## src/rtl/inst_encoder.sv

```systemverilog
// ---------------------------------------------------------------------------
// inst_encoder
//
// Turns decoded RV32IM instruction fields into 32-bit instruction words. It is
// the exact inverse of the core's decoder: the same immediate ranges and
// sub-opcode legality rules apply, and a request that breaks any of them is
// accepted but produces no word. The LI pseudo-op expands into one or two
// words (ADDI, or LUI followed by an optional ADDI).
//
// Ports
//   clk, reset          single clock; synchronous active-high reset
//   in_valid/in_ready   request handshake
//   in_cls              instruction class (0 R, 1 I-ALU, 2 LOAD, 3 STORE,
//                       4 BRANCH, 5 JAL, 6 JALR, 7 LUI, 8 AUIPC, 9 CSR,
//                       10 PRIV, 11 LI; 12-15 illegal)
//   in_rd/in_rs1/in_rs2 register fields (in_rs1 is the uimm for CSR imm forms)
//   in_imm              full immediate / CSR address / ECALL-EBREAK code
//   in_alu_opc          {func1, func3} for R-type and I-ALU
//   in_func3            sub-opcode for LOAD, STORE, BRANCH, CSR
//   in_m32              R-type is an M-extension op
//   out_valid/out_ready output handshake, out_inst carries the word
//   err_pulse           one-cycle flag for a rejected request
//   err_sticky          any rejection since reset
//   inst_count          words consumed, wrapping 16-bit counter
// ---------------------------------------------------------------------------
module inst_encoder (
    input  logic        clk,
    input  logic        reset,
    input  logic        in_valid,
    output logic        in_ready,
    input  logic [3:0]  in_cls,
    input  logic [4:0]  in_rd,
    input  logic [4:0]  in_rs1,
    input  logic [4:0]  in_rs2,
    input  logic [31:0] in_imm,
    input  logic [3:0]  in_alu_opc,
    input  logic [2:0]  in_func3,
    input  logic        in_m32,
    output logic        out_valid,
    input  logic        out_ready,
    output logic [31:0] out_inst,
    output logic        err_pulse,
    output logic        err_sticky,
    output logic [15:0] inst_count
);

    localparam logic [0:0] ST_IDLE   = 1'b0;
    localparam logic [0:0] ST_EXPAND = 1'b1;

    localparam logic [3:0] CLS_R     = 4'd0;
    localparam logic [3:0] CLS_IALU  = 4'd1;
    localparam logic [3:0] CLS_LOAD  = 4'd2;
    localparam logic [3:0] CLS_STORE = 4'd3;
    localparam logic [3:0] CLS_BR    = 4'd4;
    localparam logic [3:0] CLS_JAL   = 4'd5;
    localparam logic [3:0] CLS_JALR  = 4'd6;
    localparam logic [3:0] CLS_LUI   = 4'd7;
    localparam logic [3:0] CLS_AUIPC = 4'd8;
    localparam logic [3:0] CLS_CSR   = 4'd9;
    localparam logic [3:0] CLS_PRIV  = 4'd10;
    localparam logic [3:0] CLS_LI    = 4'd11;

    localparam logic [6:0] OP_R      = 7'b0110011;
    localparam logic [6:0] OP_IMM    = 7'b0010011;
    localparam logic [6:0] OP_LOAD   = 7'b0000011;
    localparam logic [6:0] OP_STORE  = 7'b0100011;
    localparam logic [6:0] OP_BR     = 7'b1100011;
    localparam logic [6:0] OP_JAL    = 7'b1101111;
    localparam logic [6:0] OP_JALR   = 7'b1100111;
    localparam logic [6:0] OP_LUI    = 7'b0110111;
    localparam logic [6:0] OP_AUIPC  = 7'b0010111;
    localparam logic [6:0] OP_SYSTEM = 7'b1110011;

    logic [0:0]  state;
    logic [31:0] pend_inst;

    logic        enc_legal;
    logic        enc_two;
    logic [31:0] enc_word0;
    logic [31:0] enc_word1;

    logic [2:0]  alu_f3;
    logic        alu_alt;
    logic        fits12;
    logic        fits13;
    logic        fits21;
    logic [19:0] li_hi;
    logic        in_fire;
    logic        out_fire;

    assign alu_f3  = in_alu_opc[2:0];
    assign alu_alt = in_alu_opc[3];

    // Sign-representable checks: every bit above the sign bit must copy it.
    assign fits12 = (in_imm[31:11] == {21{in_imm[11]}});
    assign fits13 = (in_imm[31:12] == {20{in_imm[12]}});
    assign fits21 = (in_imm[31:20] == {12{in_imm[20]}});

    // Upper part of LI: (imm + 0x800) >> 12. The carry out of the low 12 bits
    // is exactly imm[11], so the low half never has to be added.
    assign li_hi = in_imm[31:12] + {19'd0, in_imm[11]};

    assign in_ready = (state == ST_IDLE) && (!out_valid || out_ready);
    assign in_fire  = in_valid && in_ready;
    assign out_fire = out_valid && out_ready;

    // NOTE: every output of this block gets a default on entry so that no
    // class/branch combination can leave a value unassigned and infer a latch.
    always_comb begin
        enc_legal = 1'b0;
        enc_two   = 1'b0;
        enc_word0 = 32'd0;
        enc_word1 = 32'd0;
        case (in_cls)
            CLS_R: begin
                // The alternate func7 bit only exists for ADD/SUB and SRL/SRA.
                enc_legal = !(alu_alt && (in_m32 || (alu_f3 != 3'b000 && alu_f3 != 3'b101)));
                enc_word0 = {(in_m32 ? 7'b0000001 : {1'b0, alu_alt, 5'b00000}),
                             in_rs2, in_rs1, alu_f3, in_rd, OP_R};
            end
            CLS_IALU: begin
                if (alu_f3 == 3'b001 || alu_f3 == 3'b101) begin
                    enc_legal = (in_imm[31:5] == 27'd0);
                    enc_word0 = {1'b0, alu_alt, 5'b00000, in_imm[4:0],
                                 in_rs1, alu_f3, in_rd, OP_IMM};
                end else begin
                    enc_legal = !alu_alt && fits12;
                    enc_word0 = {in_imm[11:0], in_rs1, alu_f3, in_rd, OP_IMM};
                end
            end
            CLS_LOAD: begin
                enc_legal = fits12 && (in_func3 != 3'd3) && (in_func3[2:1] != 2'b11);
                enc_word0 = {in_imm[11:0], in_rs1, in_func3, in_rd, OP_LOAD};
            end
            CLS_STORE: begin
                enc_legal = fits12 && (in_func3 < 3'd3);
                enc_word0 = {in_imm[11:5], in_rs2, in_rs1, in_func3, in_imm[4:0], OP_STORE};
            end
            CLS_BR: begin
                enc_legal = fits13 && !in_imm[0] && (in_func3[2:1] != 2'b01);
                enc_word0 = {in_imm[12], in_imm[10:5], in_rs2, in_rs1, in_func3,
                             in_imm[4:1], in_imm[11], OP_BR};
            end
            CLS_JAL: begin
                enc_legal = fits21 && !in_imm[0];
                enc_word0 = {in_imm[20], in_imm[10:1], in_imm[11], in_imm[19:12],
                             in_rd, OP_JAL};
            end
            CLS_JALR: begin
                enc_legal = fits12;
                enc_word0 = {in_imm[11:0], in_rs1, 3'b000, in_rd, OP_JALR};
            end
            CLS_LUI: begin
                enc_legal = (in_imm[11:0] == 12'd0);
                enc_word0 = {in_imm[31:12], in_rd, OP_LUI};
            end
            CLS_AUIPC: begin
                enc_legal = (in_imm[11:0] == 12'd0);
                enc_word0 = {in_imm[31:12], in_rd, OP_AUIPC};
            end
            CLS_CSR: begin
                enc_legal = (in_imm[31:12] == 20'd0) && (in_func3[1:0] != 2'b00);
                enc_word0 = {in_imm[11:0], in_rs1, in_func3, in_rd, OP_SYSTEM};
            end
            CLS_PRIV: begin
                // ECALL is imm 0, EBREAK is imm 1; both sit in the funct12 field.
                enc_legal = (in_imm[31:1] == 31'd0);
                enc_word0 = {11'd0, in_imm[0], 5'd0, 3'b000, 5'd0, OP_SYSTEM};
            end
            CLS_LI: begin
                enc_legal = 1'b1;
                if (fits12) begin
                    enc_word0 = {in_imm[11:0], 5'd0, 3'b000, in_rd, OP_IMM};
                end else begin
                    enc_word0 = {li_hi, in_rd, OP_LUI};
                    enc_two   = (in_imm[11:0] != 12'd0);
                    enc_word1 = {in_imm[11:0], in_rd, 3'b000, in_rd, OP_IMM};
                end
            end
            default: begin
                enc_legal = 1'b0;
            end
        endcase
    end

    // NOTE: sequential state uses non-blocking assignments so every register
    // samples the pre-edge values; later assignments in the block override
    // earlier ones (e.g. a new word overrides the consume-clear of out_valid).
    always_ff @(posedge clk) begin
        if (reset) begin
            state      <= ST_IDLE;
            out_valid  <= 1'b0;
            out_inst   <= 32'd0;
            err_pulse  <= 1'b0;
            err_sticky <= 1'b0;
            inst_count <= 16'd0;
        end else begin
            err_pulse <= 1'b0;
            if (out_fire) begin
                out_valid  <= 1'b0;
                inst_count <= inst_count + 16'd1;
            end
            if (state == ST_IDLE) begin
                if (in_fire) begin
                    if (enc_legal) begin
                        out_valid <= 1'b1;
                        out_inst  <= enc_word0;
                        if (enc_two) begin
                            state <= ST_EXPAND;
                        end
                    end else begin
                        err_pulse  <= 1'b1;
                        err_sticky <= 1'b1;
                    end
                end
            end else begin
                // The LUI half is always on the output here; release the ADDI
                // as soon as it is taken.
                if (out_fire) begin
                    out_valid <= 1'b1;
                    out_inst  <= pend_inst;
                    state     <= ST_IDLE;
                end
            end
        end
    end

    // NOTE: pend_inst has no reset: it is written on every accept that enters
    // ST_EXPAND and only read in that state, so its reset value is never seen.
    always_ff @(posedge clk) begin
        if (state == ST_IDLE && in_fire && enc_legal && enc_two) begin
            pend_inst <= enc_word1;
        end
    end

endmodule

```

## config.mk

```make
export PLATFORM = asap7
export DESIGN_NAME = inst_encoder
export DESIGN_NICKNAME = d
export VERILOG_FILES = /design/src/rtl/inst_encoder.sv
export SDC_FILE = /design/constraint.sdc
export NUM_CORES = 1
export LEC_CHECK = 0
export BUFFER_PORTS_ARGS = -buffer_cell BUFx2_ASAP7_75t_R
export CAP_MARGIN = 25
export CORE_MARGIN = 2.5
export CORE_UTILIZATION = 45
export CORNER = TC
export DETAILED_ROUTE_END_ITERATION = 7
export PLACE_DENSITY = 0.66
export SLEW_MARGIN = 20
export SYNTH_ARGS = -nofsm -noshare
export SYNTH_HDL_FRONTEND = slang
export SYNTH_SLANG_ARGS = --single-unit
```

## constraint.sdc

```tcl
# times in ps, capacitances in fF
create_clock -name clk -period 1205 [get_ports clk]
set_input_delay 241 -clock clk [delete_from_list [all_inputs] [get_ports clk]]
set_output_delay 241 -clock clk [all_outputs]
set_load 2 [all_outputs]
```

==> metrics, run 1 <==
Num CTS Buffers 9; PwrDens 2040 nW/um2; first-pass GRT wire length 3000 um; Area Growth Syn to Fin 13.2%; largest net degree at the start of global routing 37; critical path type in2reg; DP Area 78.7 um2; gate count of the mapped netlist 615; Avg Cell Area, Syn 0.115 um2; final WL 2010 um; setup TNS 0 ps; Via density 7.67; Slew headroom 26.4%; CTS tree built; DRC Markers 0; Root Buffer BUFx4; Setup violations, final 0; #FFs+latches synth 69; GPL Wtd Cong 0.581; final period utilization 50.3%; total gr overflow 0; Slew Limit Fails 0; Synth Flop Type DFFHQNx1; Worst EP arrival 655 ps; Leak 72.4 nW; Final min period 607 ps; DIE AREA 308 um2; nets 763; Hold Path Class reg2reg; sequential area share after synthesis 28.3%; Initial Util 46.8%; # hold bufs at CTS 0; Clock Latency Late Sink 62 ps; post-synthesis cell type count 35; Die Wd 17.6 um; critical path endpoint category flop; clock buffer depth 2; Critical Path RT 1253 ps; die span in y 17.6 um; max cap viols 0; Mapped Area 71.0 um2; port bufs 114; Setup Fix Bufs, Post-CTS 0; IO Count 115; # diodes 0; Ys Warns 1; Sink Count 69; All-Layer GR Usage 7.67%; synthesized net count 678; vias in the first global route 5,470; Max VDD drop 0.602 mV; Routed Antenna Nets 0; share of cells above drive strength 1 35.5%; Post-synth ARST share 0%; fin area 80.4 um2; most frequent cells in the layout 115 x BUFx2, 80 x INVx1, 69 x DFFHQNx1; RSZ-0062 raised after global routing false; Final Hold Vio Count 0; utilization after layout 53.0%; DRT iter0 DRCs 235; FMAX 1.65 GHz; maximum fanout along the worst path 33; Via Count 6,089; status finished clean; # H-tree levels 3; Worst-path clk slew 22 ps; hold_ws 51.2 ps; core area 152 um2; worst clock skew 4.27 ps; Worst-Margin Slew 235 ps; drt first pass iters 3; commonest non-fill, non-tap cell in the layout BUFx2; post-cts sizing count 0; # rows 45; Wirelength per Cell 2.53 um; startpoint types input pin; Final HPWL DP 1600 um
-- report_power, final --
| group | internal [W] | switching, W |
|---|---|---|
| Clock | 0.0000235 | 0.0000241 |
| Sequential | 0.0000752 | 0.00000386 |
| Combinational | 0.0000183 | 0.0000190 |
| Total | 0.000117 | 0.0000469 |
-- worst paths after layout --
check,start,endpoint,slack (ps),depth (start not counted)
min,pend_inst[1]$_SDFFCE_PN0P_,pend_inst[1]$_SDFFCE_PN0P_,51,1
min reg2reg,pend_inst[1]$_SDFFCE_PN0P_,pend_inst[1]$_SDFFCE_PN0P_,51,1
max,in_cls[3],out_inst[19]$_SDFFE_PP0P_,598,9
max reg2reg,inst_count[0]$_SDFFE_PP0P_,inst_count[15]$_SDFFE_PP0P_,811,8
-- layout make-up --
| type | count | area (um2) |
|---|---|---|
| multi-input cells | 424 | 43.9 |
| clock buffers | 13 | 1.52 |
| inverters | 80 | 3.50 |
| fillers | 894 | 71.2 |
| clock inverters | 2 | 0.175 |
| repair buffers | 116 | 8.49 |
| well taps | 90 | 2.62 |
| flip-flops and latches | 69 | 20.1 |
-- cells by family after synthesis --
group,after synthesis,share of synthesized area [%]
AOI/OAI and AO/OA,182,29.1
xor gates and xnor gates,15,3.41
buffers and inverters,122,9.76
DFF,69,28.3
and+or+nand+nor,227,29.4
-- cell usage after synthesis, types with 2 or more instances --
cell,number,area [um2]
NAND2x1,66,5.77
OR2x2,8,0.700
OAI21x1,11,1.28
AND2x2,31,2.71
BUFx6f,4,0.583
DFFHQNx1,69,20.1
XOR2x2,2,0.321
AOI211x1,2,0.350
INVx1,80,3.50
AND4x1,9,0.919
NAND3x1,3,0.481
AO22x1,8,1.05
OR3x1,31,2.71
AND5x1,6,0.700
BUFx3,5,0.437
OA211x2,11,1.28
OR4x1,11,1.12
NOR2x1,26,2.27
AO21x1,39,3.41
AOI21x1,19,2.22
OA21x2,45,4.59
AO221x1,18,2.62
AND3x1,27,2.36
AO32x1,21,2.45
OR5x1,7,0.816
XNOR2x2,12,1.92
OA33x2,3,0.437
BUFx2,33,2.41
AO222x2,2,0.350
-- metrics by stage --
step                      power (W)  instances  setup WS [ps]
after floorplan            0.000110        615            637
after global placement     0.000119        779            555
after detailed placement   0.000119        779            546
after CTS                  0.000164        794            616
after global routing       0.000169        794            593
final                      0.000164        794            598
-- sequential cells by signal (all words and copies together) (netlist names) --
name and cells:
err_pulse 1, err_sticky 1, inst_count 16, out_inst 31, out_valid 1, pend_inst 18, state 1
-- worst max-delay path: stages --
cell and delay, ps:
BUFx2 38, INVx1 76, AND2x2 46, NAND2x1 15
OA33x2 43, OA33x2 57, AND2x4 44, OR5x1 57
NAND2x1 16
-- layer usage --
layer / wire length (um) / GRT usage [%] / vias up
M7: 0 / 0 / -
M1: - / - / 2332
M3: 868 / 13.9 / 474
M2: 741 / 17.3 / 3205
M4: 287 / 3.40 / 78
M5: 109 / 2.90 / 0
M6: 0 / 0 / 0
Power figures use the tool's default switching activity.
==> run 2, diff against run 1 <==
--- a/config.mk
+++ b/config.mk
@@ -11,7 +11,7 @@
 export CORE_UTILIZATION = 45
 export CORNER = TC
 export DETAILED_ROUTE_END_ITERATION = 7
-export PLACE_DENSITY = 0.66
+export PLACE_DENSITY = 0.68
 export SLEW_MARGIN = 20
 export SYNTH_ARGS = -nofsm -noshare
 export SYNTH_HDL_FRONTEND = slang
==> constraint.sdc (replaced) <==
# times in ps, capacitances in fF
create_clock -name clk -period 550 [get_ports clk]
set_input_delay 110 -clock clk [delete_from_list [all_inputs] [get_ports clk]]
set_output_delay 110 -clock clk [all_outputs]
set_load 2 [all_outputs]
==> run 2 against run 1 <==
Net effect:
- clock-buffer cell count is 1 higher
- non-clock buffer count is 5 higher
- cell area is 1.5% higher
- critical path type unchanged
- highest routed layer unchanged
- critical endpoint unchanged
- global-route usage hardly changed
==> metrics, run 2 (same netlist as run 1, synthesis figures left out) <==
Critical Path RT 601 ps; final WL 2000 um; Min-Delay Path Depth 1; FF-to-FF Start inst_count[0]$_SDFFE_PP0P_; core area 152 um2; # diodes 0; Worst EP arrival 482 ps; maximum fanout along the worst path 33; Worst path max stage delay 57 ps; critical path endpoint category flop; nets 768; Final HPWL DP 1600 um; Via Count 6,114; final period utilization 78.3%; Worst-Margin Slew 241 ps; Initial Util 46.8%; Min-Delay Startpoint pend_inst[1]$_SDFFCE_PN0P_; worst reg2reg path depth 8; CP most frequent cell OA33x2; CP delay by family, top simple AND/OR/NAND/NOR gates; clock buffer depth 2; Root Buffer BUFx4; port bufs 114; PwrDens 4850 nW/um2; Die Wd 17.6 um; drt first pass iters 4; most frequent cells in the layout 115 x BUFx2, 80 x INVx1, 69 x DFFHQNx1; Via density 7.64; DRT iter0 DRCs 153; setup TNS 0 ps; share of cells above drive strength 1 36.1%; Regs by FF count out_inst (31), pend_inst (18), inst_count (16); worst hold endpoint pend_inst[1]$_SDFFCE_PN0P_; Num CTS Buffers 9; Sink Count 69; Setup violations, final 0; Final Hold Vio Count 0; WL M2 746 um; DP Area 79.1 um2; CTS tree built; fin area 81.6 um2; status finished clean; # H-tree levels 3; Routed Antenna Nets 0; # hold bufs at CTS 0; total gr overflow 0; final std cells w/o fill 800; Hold Path Class reg2reg; vias in the first global route 5,521; worst clock skew 4.43 ps; DRC Markers 0; Buf+Inv Stages, Crit Path 1; M3 wire len 865 um; CP max-delay cell OA33x2; Inst Count DP 784; worst flop-to-flop path endpoint inst_count[15]$_SDFFE_PP0P_; GPL Wtd Cong 0.578; Worst-path clk slew 23 ps; All-Layer GR Usage 7.69%; Leak 74.4 nW; post-cts sizing count 0; IO Count 115; total power 0.000396 W; Clock Latency Late Sink 65 ps; Slew headroom 24.7%; DIE AREA 308 um2; Largest register FFs 31; DR WL M4 273 um; largest net degree at the start of global routing 37; critical path type in2reg; Area Growth Syn to Fin 14.9%; Max VDD drop 1.17 mV; commonest non-fill, non-tap cell in the layout BUFx2; largest reg by FF count out_inst; Final min period 431 ps; max cap viols 0; Wirelength per Cell 2.50 um; critical path cell sequence BUFx2 -> OR2x2 -> OR3x1 -> AO221x1 -> OA33x2 -> OA33x2 -> AND2x4 -> OR5x1 -> NAND2x1; startpoint types input pin; reg2reg setup slack 152 ps; die span in y 17.6 um; # rows 45; first-pass GRT wire length 2990 um; Slew Limit Fails 0; RSZ-0062 raised after global routing false; FMAX 2.32 GHz; Setup Fix Bufs, Post-CTS 0
-- run 2: worst max path at each step --
stage                    start                   endpoint  slack (ps)  cells past startpoint
floorplan           in_imm[23]  out_inst[15]$_SDFFE_PP0P_         113                     11
global placement     in_cls[0]  out_inst[19]$_SDFFE_PP0P_          58                      9
detailed placement   in_cls[0]  out_inst[19]$_SDFFE_PP0P_          54                      9
CTS                  in_cls[0]  out_inst[19]$_SDFFE_PP0P_         127                      9
global route         in_cls[0]  out_inst[19]$_SDFFE_PP0P_         111                      9
finish               in_cls[0]  out_inst[19]$_SDFFE_PP0P_         119                      9
-- run 2: worst reg2reg max path: stages, from the launching register on --
cell and delay [ps]:
DFFHQNx1 61, OR2x2 30, OR5x1 64, OR5x1 60, OR4x1 53, OR3x1 46
OR3x1 38, XNOR2x1 14, AND2x2 21
-- run 2: metal layers --
metal,track usage (%),part of all wire [%]
M7,0,0
M6,0,0
M5,3.23,5.8
M4,3.59,14
M3,13.7,43
M2,17.1,37
-- run 2: power by group --
group          switching, W  internal, W  total [W]
registers        0.00000827     0.000165   0.000173
logic             0.0000415    0.0000405  0.0000821
clock network     0.0000566    0.0000841   0.000141
-- run 2: layout make-up --
cell class / instances / area [um2]
multi-input combinational: 424 / 43.9
clock inverter: 2 / 0.175
tap: 90 / 2.62
inverter: 80 / 3.50
clock buffer: 14 / 2.27
sequential: 69 / 20.1
timing repair buffer: 121 / 8.92
fill: 870 / 70.0
-- run 2: stage by stage --
step	worst slack [ps]	hold slack (ps)	utilization, %
global route	111	53.2	53.8
floorplan	113	48.8	-
finish	119	50.7	53.8
detailed placement	54.4	50.7	52.2
CTS	127	51.2	53.8
global placement	58.2	50.0	52.2
==> run 3, diff against run 2 <==
--- a/config.mk
+++ b/config.mk
@@ -11,7 +11,7 @@
 export CORE_UTILIZATION = 45
 export CORNER = TC
 export DETAILED_ROUTE_END_ITERATION = 7
-export PLACE_DENSITY = 0.68
+export PLACE_DENSITY = 0.66
 export SLEW_MARGIN = 20
 export SYNTH_ARGS = -nofsm -noshare
 export SYNTH_HDL_FRONTEND = slang
==> constraint.sdc (replaced) <==
# times in ps, capacitances in fF
create_clock -name clk -period 440 [get_ports clk]
set_input_delay 88 -clock clk [delete_from_list [all_inputs] [get_ports clk]]
set_output_delay 88 -clock clk [all_outputs]
set_load 2 [all_outputs]
==> run 3 against run 2 <==
Net effect:
- cell area up 2.0%
- clock-buffer cell count down 2
- power up 15%
- setup slack got worse by 57 ps
- worst hold slack lost 4.4 ps
- sequential cell count stayed put
- cell count up 3.3%
- global-route usage grew 0.15 points
- via count up 2.2%
- register-to-register slack worse by 89 ps
==> metrics, run 3 (same netlist as run 1, synthesis figures left out) <==
DRC Markers 0; maximum fanout along the worst path 4; Via density 7.57; DRT iter0 DRCs 216; All-Layer GR Usage 7.84%; Num CTS Buffers 9; setup TNS 0 ps; Clock Latency Late Sink 65 ps; FMAX 2.65 GHz; commonest non-fill, non-tap cell in the layout BUFx2; CTS tree built; Critical Path RT 494 ps; Via Count 6,251; combinational fraction of design power 23.4%; largest net degree at the start of global routing 32; Slew headroom 32.2%; Clk network pwr share 29.2%; core area 152 um2; Worst EP arrival 432 ps; RSZ-0062 raised after global routing false; P_sw 0.000135 W; critical path endpoint category flop; largest reg by FF count out_inst; die span in y 17.6 um; Routed Antenna Nets 0; share of cells above drive strength 1 38.3%; clock buffer depth 2; most frequent cells in the layout 115 x BUFx2, 80 x INVx1, 69 x DFFHQNx1; total power 0.000457 W; Final HPWL DP 1660 um; # H-tree levels 3; DIE AREA 308 um2; GPL Wtd Cong 0.570; critical path type reg2reg; max cap viols 0; status finished clean; Hold Path Class in2reg; Wirelength per Cell 2.46 um; startpoint types flop; Initial Util 46.8%; P_int 0.000323 W; final WL 2030 um; Final min period 377 ps; Root Buffer BUFx4; Sink Count 69; # rows 45; IO Count 115; Setup Fix Bufs, Post-CTS 0; Worst-Margin Slew 217 ps; drt first pass iters 4; PwrDens 5500 nW/um2; Leak 76.9 nW; Worst-path clk slew 25 ps; total gr overflow 0; Largest register FFs 31; first-pass GRT wire length 3060 um; vias in the first global route 5,634; Net Sw Frac 29.4%; port bufs 114; Slew Limit Fails 0; Setup violations, final 0; Regs by FF count out_inst (31), pend_inst (18), inst_count (16); post-cts sizing count 0; # diodes 0; nets 794; worst clock skew 4.25 ps; Final Hold Vio Count 0; Die Wd 17.6 um; Max VDD drop 1.43 mV; Reg power frac 47.4%; Area Growth Syn to Fin 17.2%; final period utilization 85.8%; # hold bufs at CTS 0
-- run 3: changes by cell type in the layout (fill, tap and decap cells not counted), sizes merged --
cell / previous run / this run
BUF: 135 / 159
INV: 82 / 84
-- run 3: final timing paths --
check                              from                     endpoint  slack, ps  depth (start not counted)
min                            in_rd[0]  pend_inst[15]$_SDFFCE_PP0P_         46                          2
max          inst_count[0]$_SDFFE_PP0P_  inst_count[15]$_SDFFE_PP0P_         63                          8
max reg2reg  inst_count[0]$_SDFFE_PP0P_  inst_count[15]$_SDFFE_PP0P_         63                          8
min reg2reg  pend_inst[1]$_SDFFCE_PN0P_   pend_inst[1]$_SDFFCE_PN0P_         50                          1
-- run 3: final cells by class --
cell class              instances  area [um2]
flip-flops and latches         69        20.1
well taps                      90        2.62
fillers                       845        68.4
inverters                      80        3.50
clock inverters                 4       0.350
multi-input cells             424        43.9
clock buffers                  12        1.40
repair buffers                147        11.3
-- run 3: power by group through the flow --
stage	Sequential (W)	Combinational [W]	Clock, W
detailed placement	0.000224	0.000106	0
floorplan	0.000223	0.0000792	0
global placement	0.000224	0.000106	0
finish	0.000217	0.000107	0.000133
CTS	0.000217	0.000107	0.000134
global route	0.000217	0.000112	0.000140
-- run 3: per-stage QoR --
step                      hold WS (ps)  area (um2)  cells  worst slack [ps]  utilization [%]
after floorplan                   48.8        71.0    615              24.8                -
after global placement            50.1        81.4    810              13.4             53.7
after detailed placement          50.4        81.4    810              11.5             53.7
after CTS                         45.3        83.2    826              63.8             54.9
after global routing              42.5        83.2    826              55.6             54.9
final                             46.2        83.2    826              62.6             54.9
-- run 3: routing by layer --
metal | part of all wire [%] | global-route usage (%) | routed length [um]
M7 | 0 | 0 | 0
M6 | 0 | 0 | 0
M5 | 5.5 | 2.83 | 112
M4 | 15 | 3.72 | 297
M3 | 43 | 14.2 | 881
M2 | 36 | 17.6 | 741
-- run 3: worst max-delay path, stage by stage, from the launching register on --
cell and delay, ps:
DFFHQNx1 59, OR2x2 29, OR5x1 51, OR5x1 55
OR4x1 53, OR3x1 45, OR3x1 38, XNOR2x1 14
AND2x2 22
